[src/rtl/key_pkg.sv]
// Shared types for the keypad event path: key count, code width and the event
// record that travels from the scanner front end to the consumers.
package key_pkg;

  localparam int NUM_KEYS = 16;
  localparam int KEY_W    = 4;

  typedef struct packed {
    logic             is_release;
    logic [KEY_W-1:0] code;
  } key_event_t;

  // row*4+col for a 4x4 matrix is just the two fields concatenated.
  function automatic logic [KEY_W-1:0] key_code(input logic [1:0] row, input logic [1:0] col);
    return {row, col};
  endfunction

endpackage

[src/rtl/key_fifo.sv]
// First-word fall-through FIFO for key events; head is visible while not empty
// and the output reads as zero when the queue is empty.
module key_fifo
  import key_pkg::*;
#(
  parameter int  DEPTH = 8,
  parameter type T     = key_event_t
) (
  input  logic                     clk,
  input  logic                     rst,
  input  logic                     i_push,
  input  T                         i_data,
  input  logic                     i_pop,
  output T                         o_data,
  output logic                     o_full,
  output logic                     o_empty,
  output logic [$clog2(DEPTH):0]   o_level
);

  localparam int AW = $clog2(DEPTH);

  logic [AW-1:0] r_wr_ptr;
  logic [AW-1:0] r_rd_ptr;
  logic [AW:0]   r_count;
  T              r_mem [DEPTH];

  logic w_do_push;
  logic w_do_pop;

  assign o_empty   = (r_count == '0);
  assign o_full    = (r_count == (AW+1)'(DEPTH));
  assign o_level   = r_count;
  assign w_do_pop  = i_pop && !o_empty;
  // A push into a full queue is legal when the head leaves in the same cycle.
  assign w_do_push = i_push && (!o_full || w_do_pop);
  assign o_data    = o_empty ? T'('0) : r_mem[r_rd_ptr];

  always_ff @(posedge clk) begin
    if (w_do_push) r_mem[r_wr_ptr] <= i_data;
  end

  always_ff @(posedge clk or posedge rst) begin
    if (rst) begin
      r_wr_ptr <= '0;
      r_rd_ptr <= '0;
      r_count  <= '0;
    end else begin
      if (w_do_push) r_wr_ptr <= r_wr_ptr + 1'b1;
      if (w_do_pop)  r_rd_ptr <= r_rd_ptr + 1'b1;
      case ({w_do_push, w_do_pop})
        2'b10:   r_count <= r_count + 1'b1;
        2'b01:   r_count <= r_count - 1'b1;
        default: r_count <= r_count;
      endcase
    end
  end

endmodule

[src/rtl/key_event_queue.sv]
// Turns debounced key levels into an ordered press/release event stream:
// synchroniser, edge detect, pending masks, fixed-priority arbiter, FIFO.
module key_event_queue
  import key_pkg::*;
#(
  parameter int DEPTH          = 8,
  parameter bit REPORT_RELEASE = 1'b1
) (
  input  logic                     clk,
  input  logic                     rst,
  input  logic [NUM_KEYS-1:0]      btn,
  output logic                     out_valid,
  input  logic                     out_ready,
  output logic [KEY_W-1:0]         out_code,
  output logic                     out_release,
  output logic [$clog2(DEPTH):0]   fifo_level,
  output logic                     overflow
);

  logic [NUM_KEYS-1:0] r_s1, r_s2, r_prev;
  logic [NUM_KEYS-1:0] r_pend_p, r_pend_r;
  logic                r_overflow;

  logic [NUM_KEYS-1:0] w_press_edge, w_rel_edge;
  logic [NUM_KEYS-1:0] w_clr_p, w_clr_r;
  logic                w_full, w_empty, w_pop, w_can_accept;
  logic                w_sel_valid, w_sel_rel;
  logic [KEY_W-1:0]    w_sel_code;
  key_event_t          w_push_ev, w_head;

  assign w_press_edge = r_s2 & ~r_prev;
  assign w_rel_edge   = REPORT_RELEASE ? (~r_s2 & r_prev) : '0;

  // Handshake: the head event transfers on any rising clk edge where
  // out_valid && out_ready; the head stays stable until that transfer.
  assign out_valid    = !w_empty;
  assign w_pop        = out_valid && out_ready;
  assign w_can_accept = !w_full || w_pop;

  always_comb begin
    w_sel_valid = 1'b0;
    w_sel_rel   = 1'b0;
    w_sel_code  = '0;
    w_clr_p     = '0;
    w_clr_r     = '0;
    // Presses always win so a key's press is queued ahead of its release.
    if (w_can_accept) begin
      if (|r_pend_p) begin
        w_sel_valid = 1'b1;
        for (int i = NUM_KEYS-1; i >= 0; i--) if (r_pend_p[i]) w_sel_code = KEY_W'(i);
        w_clr_p[w_sel_code] = 1'b1;
      end else if (|r_pend_r) begin
        w_sel_valid = 1'b1;
        w_sel_rel   = 1'b1;
        for (int i = NUM_KEYS-1; i >= 0; i--) if (r_pend_r[i]) w_sel_code = KEY_W'(i);
        w_clr_r[w_sel_code] = 1'b1;
      end
    end
  end

  assign w_push_ev = '{is_release: w_sel_rel, code: w_sel_code};

  always_ff @(posedge clk or posedge rst) begin
    if (rst) begin
      r_s1       <= '0;
      r_s2       <= '0;
      r_prev     <= '0;
      r_pend_p   <= '0;
      r_pend_r   <= '0;
      r_overflow <= 1'b0;
    end else begin
      r_s1     <= btn;
      r_s2     <= r_s1;
      r_prev   <= r_s2;
      // New edges override a same-cycle clear; re-setting a live bit drops an event.
      r_pend_p <= (r_pend_p & ~w_clr_p) | w_press_edge;
      r_pend_r <= (r_pend_r & ~w_clr_r) | w_rel_edge;
      if ((|(w_press_edge & r_pend_p & ~w_clr_p)) || (|(w_rel_edge & r_pend_r & ~w_clr_r)))
        r_overflow <= 1'b1;
    end
  end

  key_fifo #(.DEPTH(DEPTH), .T(key_event_t)) u_fifo (
    .clk     (clk),
    .rst     (rst),
    .i_push  (w_sel_valid),
    .i_data  (w_push_ev),
    .i_pop   (w_pop),
    .o_data  (w_head),
    .o_full  (w_full),
    .o_empty (w_empty),
    .o_level (fifo_level)
  );

  assign out_code    = w_head.code;
  assign out_release = w_head.is_release;
  assign overflow    = r_overflow;

endmodule

[config.mk]
export PLATFORM = asap7
export DESIGN_NAME = key_event_queue
export DESIGN_NICKNAME = d
export VERILOG_FILES = /design/src/rtl/key_pkg.sv /design/src/rtl/key_fifo.sv /design/src/rtl/key_event_queue.sv
export SDC_FILE = /design/constraint.sdc
export NUM_CORES = 1
export LEC_CHECK = 0
export BUFFER_PORTS_ARGS = -buffer_cell BUFx2_ASAP7_75t_R
export CAP_MARGIN = 20
export CORE_AREA = 1 1 13 13.2
export CORNER = TC
export CTS_BUF_LIST = BUFx4_ASAP7_75t_R BUFx8_ASAP7_75t_R BUFx16f_ASAP7_75t_R
export CTS_CLUSTER_DIAMETER = 30
export CTS_CLUSTER_SIZE = 30
export DETAILED_ROUTE_END_ITERATION = 16
export DIE_AREA = 0 0 14 14.2
export PLACE_DENSITY = 0.85
export SYNTH_ARGS = -nofsm -noshare
export SYNTH_HDL_FRONTEND = slang
export SYNTH_SLANG_ARGS = --single-unit
[constraint.sdc]
# times in ps, capacitances in fF
create_clock -name clk -period 1180 [get_ports clk]
set_clock_uncertainty 10 [all_clocks]
set_input_delay 59 -clock clk [delete_from_list [all_inputs] [get_ports clk]]
set_output_delay 59 -clock clk [all_outputs]
set_load 0.5 [all_outputs]
==> key figures, run 1 <==
Status
  – Outcome: completed

Clocking
  – Worst-path clk slew: 13 ps
  – # resized after CTS: 0
  – H-Tree Depth: 4
  – Clock Latency Late Sink: 108 ps
  – Clk buf depth: 2
  – Postcts setup bufs: 0
  – CTS tree: done
  – Clock root cell: BUFx4
  – Clock sinks: 131
  – Post-CTS Hold Buffers: 69
  – CTS Buf Count: 17

Power
  – Ratio of total power to cell area: 5130 nW/um^2
  – Final Power: 0.572 mW
  – Leak: 82.6 nW
  – Internal Power: 0.397 mW
  – Sw Pwr: 0.175 mW
  – Logic pwr share: 33.0%
  – IR drop worst, VDD: 1.78 mV
  – Flop pwr share: 35.0%
  – Clock power frac: 32.0%
  – Switching Fraction: 30.6%

Setup path
  – Worst Setup EP: out_code[1]
  – Worst Reg-to-Reg Cells: 11
  – Crit-path leading delay family: flip-flops
  – CP max stage cell: DFFASRHQNx1
  – Reg-to-reg endpoint: u_fifo.o_level[3]$_DFFE_PP0P_
  – Stages on the worst setup path: 5
  – Worst EP arrival: 380 ps
  – Worst Path Class, Setup: reg -> out
  – Crit start category: flop
  – CP Capture Type: output port
  – Worst path cell trace: INVx1, OA211x2, OR3x1, AND3x1, BUFx2
  – Crit-path max FO: 12
  – Critical path startpoint: u_fifo.r_rd_ptr[1]$_DFFE_PP0P_
  – CP peak stage delay: 94 ps
  – Reg2Reg Setup Slack: 733 ps
  – Required @ worst endpoint: 1111 ps
  – R2R Path Start: r_pend_r[2]$_DFF_PP0_
  – Critical path buffer and inverter count: 2

Timing
  – Worst-Margin Slew: 170 ps
  – Final number of setup-violating endpoints: 0
  – Slew HR: 46.8%
  – RSZ-0062 raised after global routing: no
  – Final Cycle Share: 38.0%
  – FMAX: 2230 MHz
  – Post-route setup TNS: 0 ps
  – Final hold violation count: 0
  – Final worst path period need: 449 ps
  – Pins Over Slew Limit: 0

Yosys
  – Post-synthesis register bit count: 131
  – Top cell type's share of synthesized area: 37.4%
  – Cell Area, Synth: 92.2 um^2
  – Top cells by area, synth: DFFASRHQNx1 37%, DFFHQNx1 13%, NAND2x1 8.6%
  – Post-synth cell types: 34
  – Dominant cell type by area after synthesis: DFFASRHQNx1
  – Register area share after synthesis: 50.1%
  – Synthesis Warnings: 1
  – Post-Syn Area per Cell: 0.142 um^2
  – Gate Count Post-Synth: 648

Finish
  – Area Overhead vs Synth: 21.0%
  – Fin area: 112 um^2
  – Layout cell share with drive strength beyond 1: 29.7%
  – Layout Nets: 856
  – ANT cells: 0
  – Non-Filler Instances: 936

Routing
  – Antenna viol nets, final: 0
  – Starting DRT DRC Count: 195
  – Total wire length: 1790 um
  – Post-route DRC: 0
  – Vias/cell: 7.00
  – Detailed-router iteration count before antenna repair: 4
  – Routed vias: 6553
  – Drt wl/cell: 1.91 um

Placed design
  – Buffers on Ports: 29
  – Area post-placement: 99.3 um^2
  – Dpl cells: 835
  – Hpwl dp: 1210 um
  – GP Congestion: 0.611

Floorplanning
  – Core Region: 142 um^2
  – Initial core utilization: 65.0%
  – I/O pin count: 30
  – Die H: 14.2 um
  – Die width: 14 um
  – Die ar.: 199 um^2
  – FP Rows: 44

Global routing
  – First-pass GRT wire length: 2860 um
  – Vias in the first global route: 5978
  – Largest net degree at the start of global routing: 61
  – Global Route Usage Sum: 11.4%
  – GR Overflow Total: 0

Min path
  – Hold crit path type: in -> reg
  – Hold Path Stages: 4

Run
  – Max-cap violation count: 0
-- layout by cell type (no fill, tap or decap), drive strengths merged, types with 5 or more instances in the layout --
cell type	n
DFFASRHQN	91
AO21	46
NAND2	91
AND3	29
XNOR2	9
BUF	124
OR3	29
AO22	5
INV	102
AND2	23
OA211	23
DFFHQN	40
AND4	14
OAI21	8
NOR2	13
AOI21	15
OA21	51
OAI22	8
OR2	9
TIEHI	91
OR4	5
-- synth_stat cells --
cell type and count:
AND3x1 28, AND2x2 23, AO211x2 2, OAI21x1 8
OA21x2 51, NAND3x1 2, OAI22x1 8, OA211x2 23
DFFHQNx1 40, XNOR2x2 9, AO221x1 4, AOI22x1 2
OR2x2 9, BUFx3 1, AND4x2 1, DFFASRHQNx1 91
BUFx4f 2, AND4x1 13, OR4x1 5, BUFx2 19
TIEHIx1 1, AND3x4 1, FAx1 2, INVx1 94
AND5x1 1, AO32x1 4, AO21x1 46, OR5x1 4
AOI21x1 15, AOI211x1 1, NAND2x1 91, NOR2x1 13
AO22x1 5, OR3x1 29
-- through the flow --
step,hold slack [ps],setup WS (ps),utilization [%]
finish,3.82,731,78.7
global route,0.328,720,78.7
global placement,36.6,748,70.1
detailed placement,37.0,741,70.1
CTS,1.36,732,78.7
floorplan,36.6,750,-
-- state kept, by name (all words and copies together) (netlist names) --
name,cells
r_pend_r,16
overflow,1
r_pend_p,16
u_fifo.r_mem,40
r_s2,16
r_prev,16
r_s1,16
u_fifo.r_rd_ptr,3
u_fifo.o_level,4
u_fifo.r_wr_ptr,3
-- layer usage --
metal  up-vias  wire, um  global-route usage (%)
M1        2456         -                       -
M3         453       982                    25.6
M2        3599       580                    23.7
M5           0        44                    3.33
M7           -         0                       0
M6           0         0                       0
M4          45       185                    2.81
-- cell type report --
cell class / instances / area (um^2)
sequential: 131 / 46.2
multi-input combinational: 400 / 40.2
fill: 652 / 30.2
timing repair buffer: 100 / 7.32
clock buffer: 24 / 6.68
inverter: 94 / 4.14
tie: 91 / 3.98
tap: 88 / 2.57
clock inverter: 8 / 0.554
-- tightest hold or removal path, stage by stage --
cell	delay, ps
BUFx2	14
BUFx2	21
NAND2x1	12
XNOR2x2	26
-- worst min path at each step --
stage / to / startpoint / slack (ps)
final: u_fifo.r_rd_ptr[0]$_DFFE_PP0P_ / out_ready / 4
after global routing: u_fifo.r_rd_ptr[0]$_DFFE_PP0P_ / out_ready / 0.3
after CTS: u_fifo.r_rd_ptr[0]$_DFFE_PP0P_ / out_ready / 1
after detailed placement: r_s2[15]$_DFF_PP0_ / r_s1[15]$_DFF_PP0_ / 37
after global placement: r_s2[0]$_DFF_PP0_ / r_s1[0]$_DFF_PP0_ / 37
after floorplan: r_s2[0]$_DFF_PP0_ / r_s1[0]$_DFF_PP0_ / 37
-- cells by family (layout without fill, tap and decap cells) --
group,count (synthesis),count (layout),share of synthesized area [%]
AO/OA/AOI/OAI,169,169,20.0
XOR/XNOR,9,9,1.57
adder cells (fa/ha/maj),2,2,0.443
buffers and inverters,116,226,6.31
flip-flops,131,131,50.1
other,1,91,0.0474
AND/OR/NAND/NOR,220,220,21.6
-- power groups by stage --
| stage | combinational, mW | sequential (mW) | clock [mW] |
|---|---|---|---|
| finish | 0.189 | 0.200 | 0.183 |
| global route | 0.197 | 0.202 | 0.189 |
| CTS | 0.188 | 0.200 | 0.183 |
| detailed placement | 0.182 | 0.203 | 0 |
| global placement | 0.179 | 0.202 | 0 |
| floorplan | 0.167 | 0.197 | 0 |
Note: power is estimated with default switching activity, not from simulation.
==> run 2, diff against run 1 <==
--- a/config.mk
+++ b/config.mk
@@ -7,14 +7,14 @@
 export LEC_CHECK = 0
 export BUFFER_PORTS_ARGS = -buffer_cell BUFx2_ASAP7_75t_R
 export CAP_MARGIN = 20
-export CORE_AREA = 1 1 13 13.2
+export CORE_AREA = 1 1 14 14.2
 export CORNER = TC
 export CTS_BUF_LIST = BUFx4_ASAP7_75t_R BUFx8_ASAP7_75t_R BUFx16f_ASAP7_75t_R
 export CTS_CLUSTER_DIAMETER = 30
 export CTS_CLUSTER_SIZE = 30
 export DETAILED_ROUTE_END_ITERATION = 16
-export DIE_AREA = 0 0 14 14.2
-export PLACE_DENSITY = 0.85
+export DIE_AREA = 0 0 15 15.2
+export PLACE_DENSITY = 0.77
 export SYNTH_ARGS = -nofsm -noshare
 export SYNTH_HDL_FRONTEND = slang
 export SYNTH_SLANG_ARGS = --single-unit
==> constraint.sdc (replaced) <==
# times in ps, capacitances in fF
create_clock -name clk -period 399 [get_ports clk]
set_clock_uncertainty 10 [all_clocks]
set_input_delay 19.95 -clock clk [delete_from_list [all_inputs] [get_ports clk]]
set_output_delay 19.95 -clock clk [all_outputs]
set_load 0.5 [all_outputs]
==> run 2 against run 1 <==
  * The run now ends with setup timing unresolved
  * Combinational power grew to 3.2 times the previous value
  * Hold slack lost 1.7 ps
  * Setup slack lost 740 ps
  * Via count grew 6.0%
  * Core utilization shrank 6.4 points
  * Sequential cell count is the same
  * Sequential power grew to 2.9 times the previous value
==> key figures, run 2 (same netlist as run 1, synthesis figures left out) <==
Setup path
  – Worst path cell trace: AND4x1, AND4x2, NAND2x1, OR4x1, AO221x1, OR3x1, OR4x1, OR4x1, OR5x1
  – Worst Path Class, Setup: reg -> reg
  – Most Frequent Cell on Critical Path: OR4x1
  – CP peak stage delay: 72 ps
  – Crit start category: flop
  – Required @ worst endpoint: 486 ps
  – CP Capture Type: flop
  – CP max stage cell: DFFASRHQNx1
  – Crit-path max FO: 4
  – Crit-path leading delay family: simple AND/OR/NAND/NOR gates
  – Critical path buffer and inverter count: 0
  – Worst EP arrival: 496 ps

Status
  – Outcome: complete, but fails checks
  – Violated checks: setup timing

Timing
  – Pins Over Slew Limit: 0
  – Final worst path period need: 409 ps
  – Fin Hold WS: 2.14 ps
  – Worst-Margin Slew: 191 ps
  – Final Cycle Share: 102%
  – Post-route setup TNS: -9.82 ps
  – FMAX: 2450 MHz
  – Final number of setup-violating endpoints: 1
  – Slew HR: 40.4%
  – Setup WS post-layout: -9.82 ps
  – Final hold violation count: 0
  – RSZ-0062 raised after global routing: yes

Routing
  – Antenna viol nets, final: 0
  – Starting DRT DRC Count: 165
  – Routed vias: 6947
  – Vias/cell: 6.66
  – Post-route DRC: 0
  – Total wire length: 1880 um
  – Drt wl/cell: 1.80 um
  – Detailed-router iteration count before antenna repair: 4

Clocking
  – CTS Buf Count: 17
  – Clock root cell: BUFx4
  – H-Tree Depth: 4
  – Clk buf depth: 2
  – CTS tree: done
  – Clock Latency Late Sink: 109 ps
  – Worst-path clk slew: 16 ps
  – Clock sinks: 131

Finish
  – Most common cell after layout, fill and taps aside: BUFx2
  – Fill cell count: 713
  – Biggest register: u_fifo.r_mem
  – Max reg flops: 40
  – Layout Nets: 955
  – Area Overhead vs Synth: 31.6%
  – Most frequent cells in the layout: 138 x BUFx2, 91 x INVx1, 91 x NAND2x1, 91 x DFFASRHQNx1, 91 x TIEHIx1
  – Layout cell share with drive strength beyond 1: 37.5%
  – Post-layout util: 72.3%
  – Non-Filler Instances: 1043
  – Fin area: 121 um^2
  – ANT cells: 0

Power
  – Ratio of total power to cell area: 14100 nW/um^2
  – IR drop worst, VDD: 5.48 mV
  – Leak: 96.0 nW

Floorplanning
  – I/O pin count: 30
  – Initial core utilization: 54.9%
  – Die ar.: 228 um^2
  – Die H: 15.2 um
  – Die width: 15 um
  – FP Rows: 48
  – Core Region: 168 um^2

Placed design
  – Dpl cells: 895
  – Area post-placement: 104 um^2
  – Buffers on Ports: 29
  – Hpwl dp: 1300 um
  – GP Congestion: 0.583

Global routing
  – GR Overflow Total: 0
  – Largest net degree at the start of global routing: 49
  – Global Route Usage Sum: 10.5%
  – First-pass GRT wire length: 3070 um
  – Vias in the first global route: 6538

Run
  – Max-cap violation count: 0

Min path
  – Hold crit path type: in -> reg
[run 2: cell count changes in the layout (fill, tap and decap cells not counted), sizes merged]
cell     delta
CKINVDC     +7
BUF        +92
[run 2: repair_timing]
action / CTS / global route
pin swaps: 2 / 11
gates resized for setup: 2 / 0
hold endpoints to repair: 98 / 0
setup buffers: 3 / 4
setup endpoints to repair: 6 / 2
hold buffers: 109 / 0
cloned: 0 / 0
[run 2: worst reg2reg max path, stage by stage, from the launching register on]
cell and delay [ps]:
DFFASRHQNx1 72, AND4x1 42, AND4x2 47, NAND2x1 16
OR4x1 37, AO221x1 33, OR3x1 28, OR4x1 37
OR4x1 38, OR5x1 38
[run 2: cell type report]
class	count	area [um^2]	share of cell area, %
clock buffer	17	5.23	4.31
clock inverter	15	3.13	2.58
inverter	94	4.18	3.45
multi-input combinational	400	40.4	33.3
sequential	131	46.2	38.0
tap	96	2.80	2.31
tie	91	3.98	3.28
timing repair buffer	199	15.5	12.8
[run 2: worst paths after layout]
path,cells after the start,endpoint,slack [ps],start
min in group asynchronous,8,r_pend_p[3]$_DFF_PP0_,11,rst
worst max register to register,9,overflow$_DFFE_PP0P_,-10,r_pend_p[7]$_DFF_PP0_
max in group asynchronous,8,r_pend_p[12]$_DFF_PP0_,272,rst
worst min register to register,1,r_s2[15]$_DFF_PP0_,30,r_s1[15]$_DFF_PP0_
worst min-delay path,7,r_s1[9]$_DFF_PP0_,2,btn[9]
worst max-delay path,9,overflow$_DFFE_PP0P_,-10,r_pend_p[7]$_DFF_PP0_
[run 2: power by group]
| group | switching [mW] | internal (mW) | leakage [nW] |
|---|---|---|---|
| registers | 0.0753 | 0.508 | 26.3 |
| logic | 0.269 | 0.331 | 59.2 |
| clock network | 0.213 | 0.310 | 10.4 |
| total | 0.558 | 1.15 | 96.0 |
[run 2: layer usage]
layer | track usage, % | wire length (um) | vias up
M2 | 22.5 | 627 | 3816
M7 | 0 | 0 | -
M4 | 2.73 | 193 | 45
M1 | - | - | 2654
M5 | 2.32 | 42 | 0
M6 | 0 | 0 | 0
M3 | 23.1 | 1020 | 432
[run 2: per-stage QoR]
step / total power, mW / worst slack, ps
after floorplan: 1.08 / -4.25
after global placement: 1.15 / -1.96
after detailed placement: 1.16 / -6.69
after CTS: 1.71 / -5.77
after global routing: 1.76 / -13.7
final: 1.71 / -9.82
==> run 3, diff against run 2 <==
--- a/config.mk
+++ b/config.mk
@@ -15,6 +15,7 @@
 export DETAILED_ROUTE_END_ITERATION = 16
 export DIE_AREA = 0 0 15 15.2
 export PLACE_DENSITY = 0.77
+export SKIP_LAST_GASP = 1
 export SYNTH_ARGS = -nofsm -noshare
 export SYNTH_HDL_FRONTEND = slang
 export SYNTH_SLANG_ARGS = --single-unit
==> run 3 against run 2 <==
  * Design area unchanged
  * Power barely moved
  * The flow still finishes with violations (setup timing)
  * Core utilization unchanged
  * Setup slack better by 2.1 ps
  * Largest power group unchanged
  * Clock power barely moved
  * Highest routed layer unchanged
  * Critical path depth did not move
  * Register-to-register slack improved by 2 ps
  * Hold slack improved by 1.5 ps
==> key figures, run 3 (same netlist as run 1, synthesis figures left out) <==
Timing
  – Post-route setup TNS: -7.76 ps
  – Final Cycle Share: 102%
  – Setup WS post-layout: -7.76 ps
  – RSZ-0062 raised after global routing: yes
  – Slew HR: 40.5%
  – FMAX: 2460 MHz
  – Worst-Margin Slew: 190 ps
  – Pins Over Slew Limit: 0
  – Final hold violation count: 0
  – Final number of setup-violating endpoints: 1
  – Final worst path period need: 407 ps

Clocking
  – Clock Latency Late Sink: 108 ps
  – Worst-path clk slew: 16 ps
  – Clk buf depth: 2
  – CTS Buf Count: 17
  – H-Tree Depth: 4
  – CTS tree: done
  – Clock root cell: BUFx4
  – Clock sinks: 131

Min path
  – Hold Path Stages: 7
  – Hold crit path type: in -> reg
  – Hold_sp: btn[9]

Floorplanning
  – Core Region: 168 um^2
  – I/O pin count: 30
  – FP Rows: 48
  – Die ar.: 228 um^2
  – Die H: 15.2 um
  – Initial core utilization: 54.9%
  – Die width: 15 um

Global routing
  – Vias in the first global route: 6538
  – First-pass GRT wire length: 3070 um
  – Global Route Usage Sum: 10.5%
  – GR Overflow Total: 0
  – Largest net degree at the start of global routing: 49

Finish
  – Layout Nets: 955
  – Max reg flops: 40
  – Fin area: 121 um^2
  – Most frequent cells in the layout: 138 x BUFx2, 91 x INVx1, 91 x NAND2x1, 91 x DFFASRHQNx1, 91 x TIEHIx1
  – Layout cell share with drive strength beyond 1: 37.5%
  – Biggest register: u_fifo.r_mem
  – Most common cell after layout, fill and taps aside: BUFx2
  – Area Overhead vs Synth: 31.6%
  – Fill cell count: 713
  – ANT cells: 0

Routing
  – Antenna viol nets, final: 0
  – Post-route DRC: 0
  – Total wire length: 1880 um
  – Vias/cell: 6.67
  – Starting DRT DRC Count: 183
  – Routed vias: 6957
  – Drt wl/cell: 1.80 um
  – Detailed-router iteration count before antenna repair: 4

Placed design
  – Buffers on Ports: 29
  – GP Congestion: 0.583
  – Hpwl dp: 1300 um
  – Area post-placement: 104 um^2

Setup path
  – CP Capture Type: flop
  – Reg2Reg Setup Slack: -8 ps
  – Worst Path Class, Setup: reg -> reg
  – Crit-path max FO: 4
  – Critical path startpoint: r_pend_p[7]$_DFF_PP0_
  – Worst Reg-to-Reg Cells: 9
  – Required @ worst endpoint: 485 ps
  – Worst EP arrival: 493 ps
  – Crit start category: flop
  – R2R Path Start: r_pend_p[7]$_DFF_PP0_

Power
  – Leak: 96.0 nW
  – Ratio of total power to cell area: 14100 nW/um^2
  – IR drop worst, VDD: 5.48 mV

Status
  – Violated checks: setup timing
  – Outcome: complete, but fails checks

Run
  – Max-cap violation count: 0
run 3: worst paths after layout:
path	to
max in group asynchronous	r_pend_p[11]$_DFF_PP0_
worst min-delay path	r_s1[9]$_DFF_PP0_
worst max-delay path	overflow$_DFFE_PP0P_
worst min register to register	r_s2[15]$_DFF_PP0_
min in group asynchronous	r_pend_p[2]$_DFF_PP0_
worst max register to register	overflow$_DFFE_PP0P_
run 3: power breakdown:
part	internal, mW	switching [mW]	total, mW
Clock	0.310	0.213	0.522
Sequential	0.508	0.0754	0.584
Combinational	0.331	0.269	0.600
run 3: what timing repair did:
action                                  CTS  global route
setup buffers                             3             4
pin swaps                                 0            11
endpoints found under the setup margin    6             2
hold buffers                            109             0
resized for setup                         2             0
endpoints found under the hold margin    98             0
run 3: routing by layer:
layer / track usage, % / routed length (um) / share of wire [%] / vias to the layer above
M7: 0 / 0 / 0 / -
M6: 0 / 0 / 0 / 0
M5: 2.32 / 42 / 2.2 / 0
M4: 2.73 / 195 / 10 / 43
M3: 23.1 / 1020 / 54 / 439
M2: 22.5 / 627 / 33 / 3821
M1: - / - / - / 2654
run 3: stage by stage:
stage               power (mW)  instances  util [%]  setup WS [ps]  hold WS [ps]
finish                    1.71       1043      72.3          -7.76          3.60
global route              1.76       1043      72.3          -13.7         0.802
CTS                       1.71       1039      72.1          -6.20          1.95
detailed placement        1.16        895      62.2          -6.69          15.4
global placement          1.15        895      62.2          -1.96          15.4
floorplan                 1.08        738         -          -4.25        -0.426
run 3: layout make-up:
cell class / count / area (um^2) / share of cell area (%)
inverters: 94 / 4.18 / 3.45
repair buffers: 199 / 15.5 / 12.8
well taps: 96 / 2.80 / 2.31
multi-input cells: 400 / 40.4 / 33.3
flip-flops and latches: 131 / 46.2 / 38.0
clock inverters: 15 / 3.13 / 2.58
clock buffers: 17 / 5.23 / 4.31
tie cells: 91 / 3.98 / 3.28
run 3: critical path: stages, from the launching register on:
cell	delay, ps
DFFASRHQNx1	71
AND4x1	42
AND4x2	46
NAND2x1	15
OR4x1	37
AO221x1	33
OR3x1	28
OR4x1	37
OR4x1	38
OR5x1	38
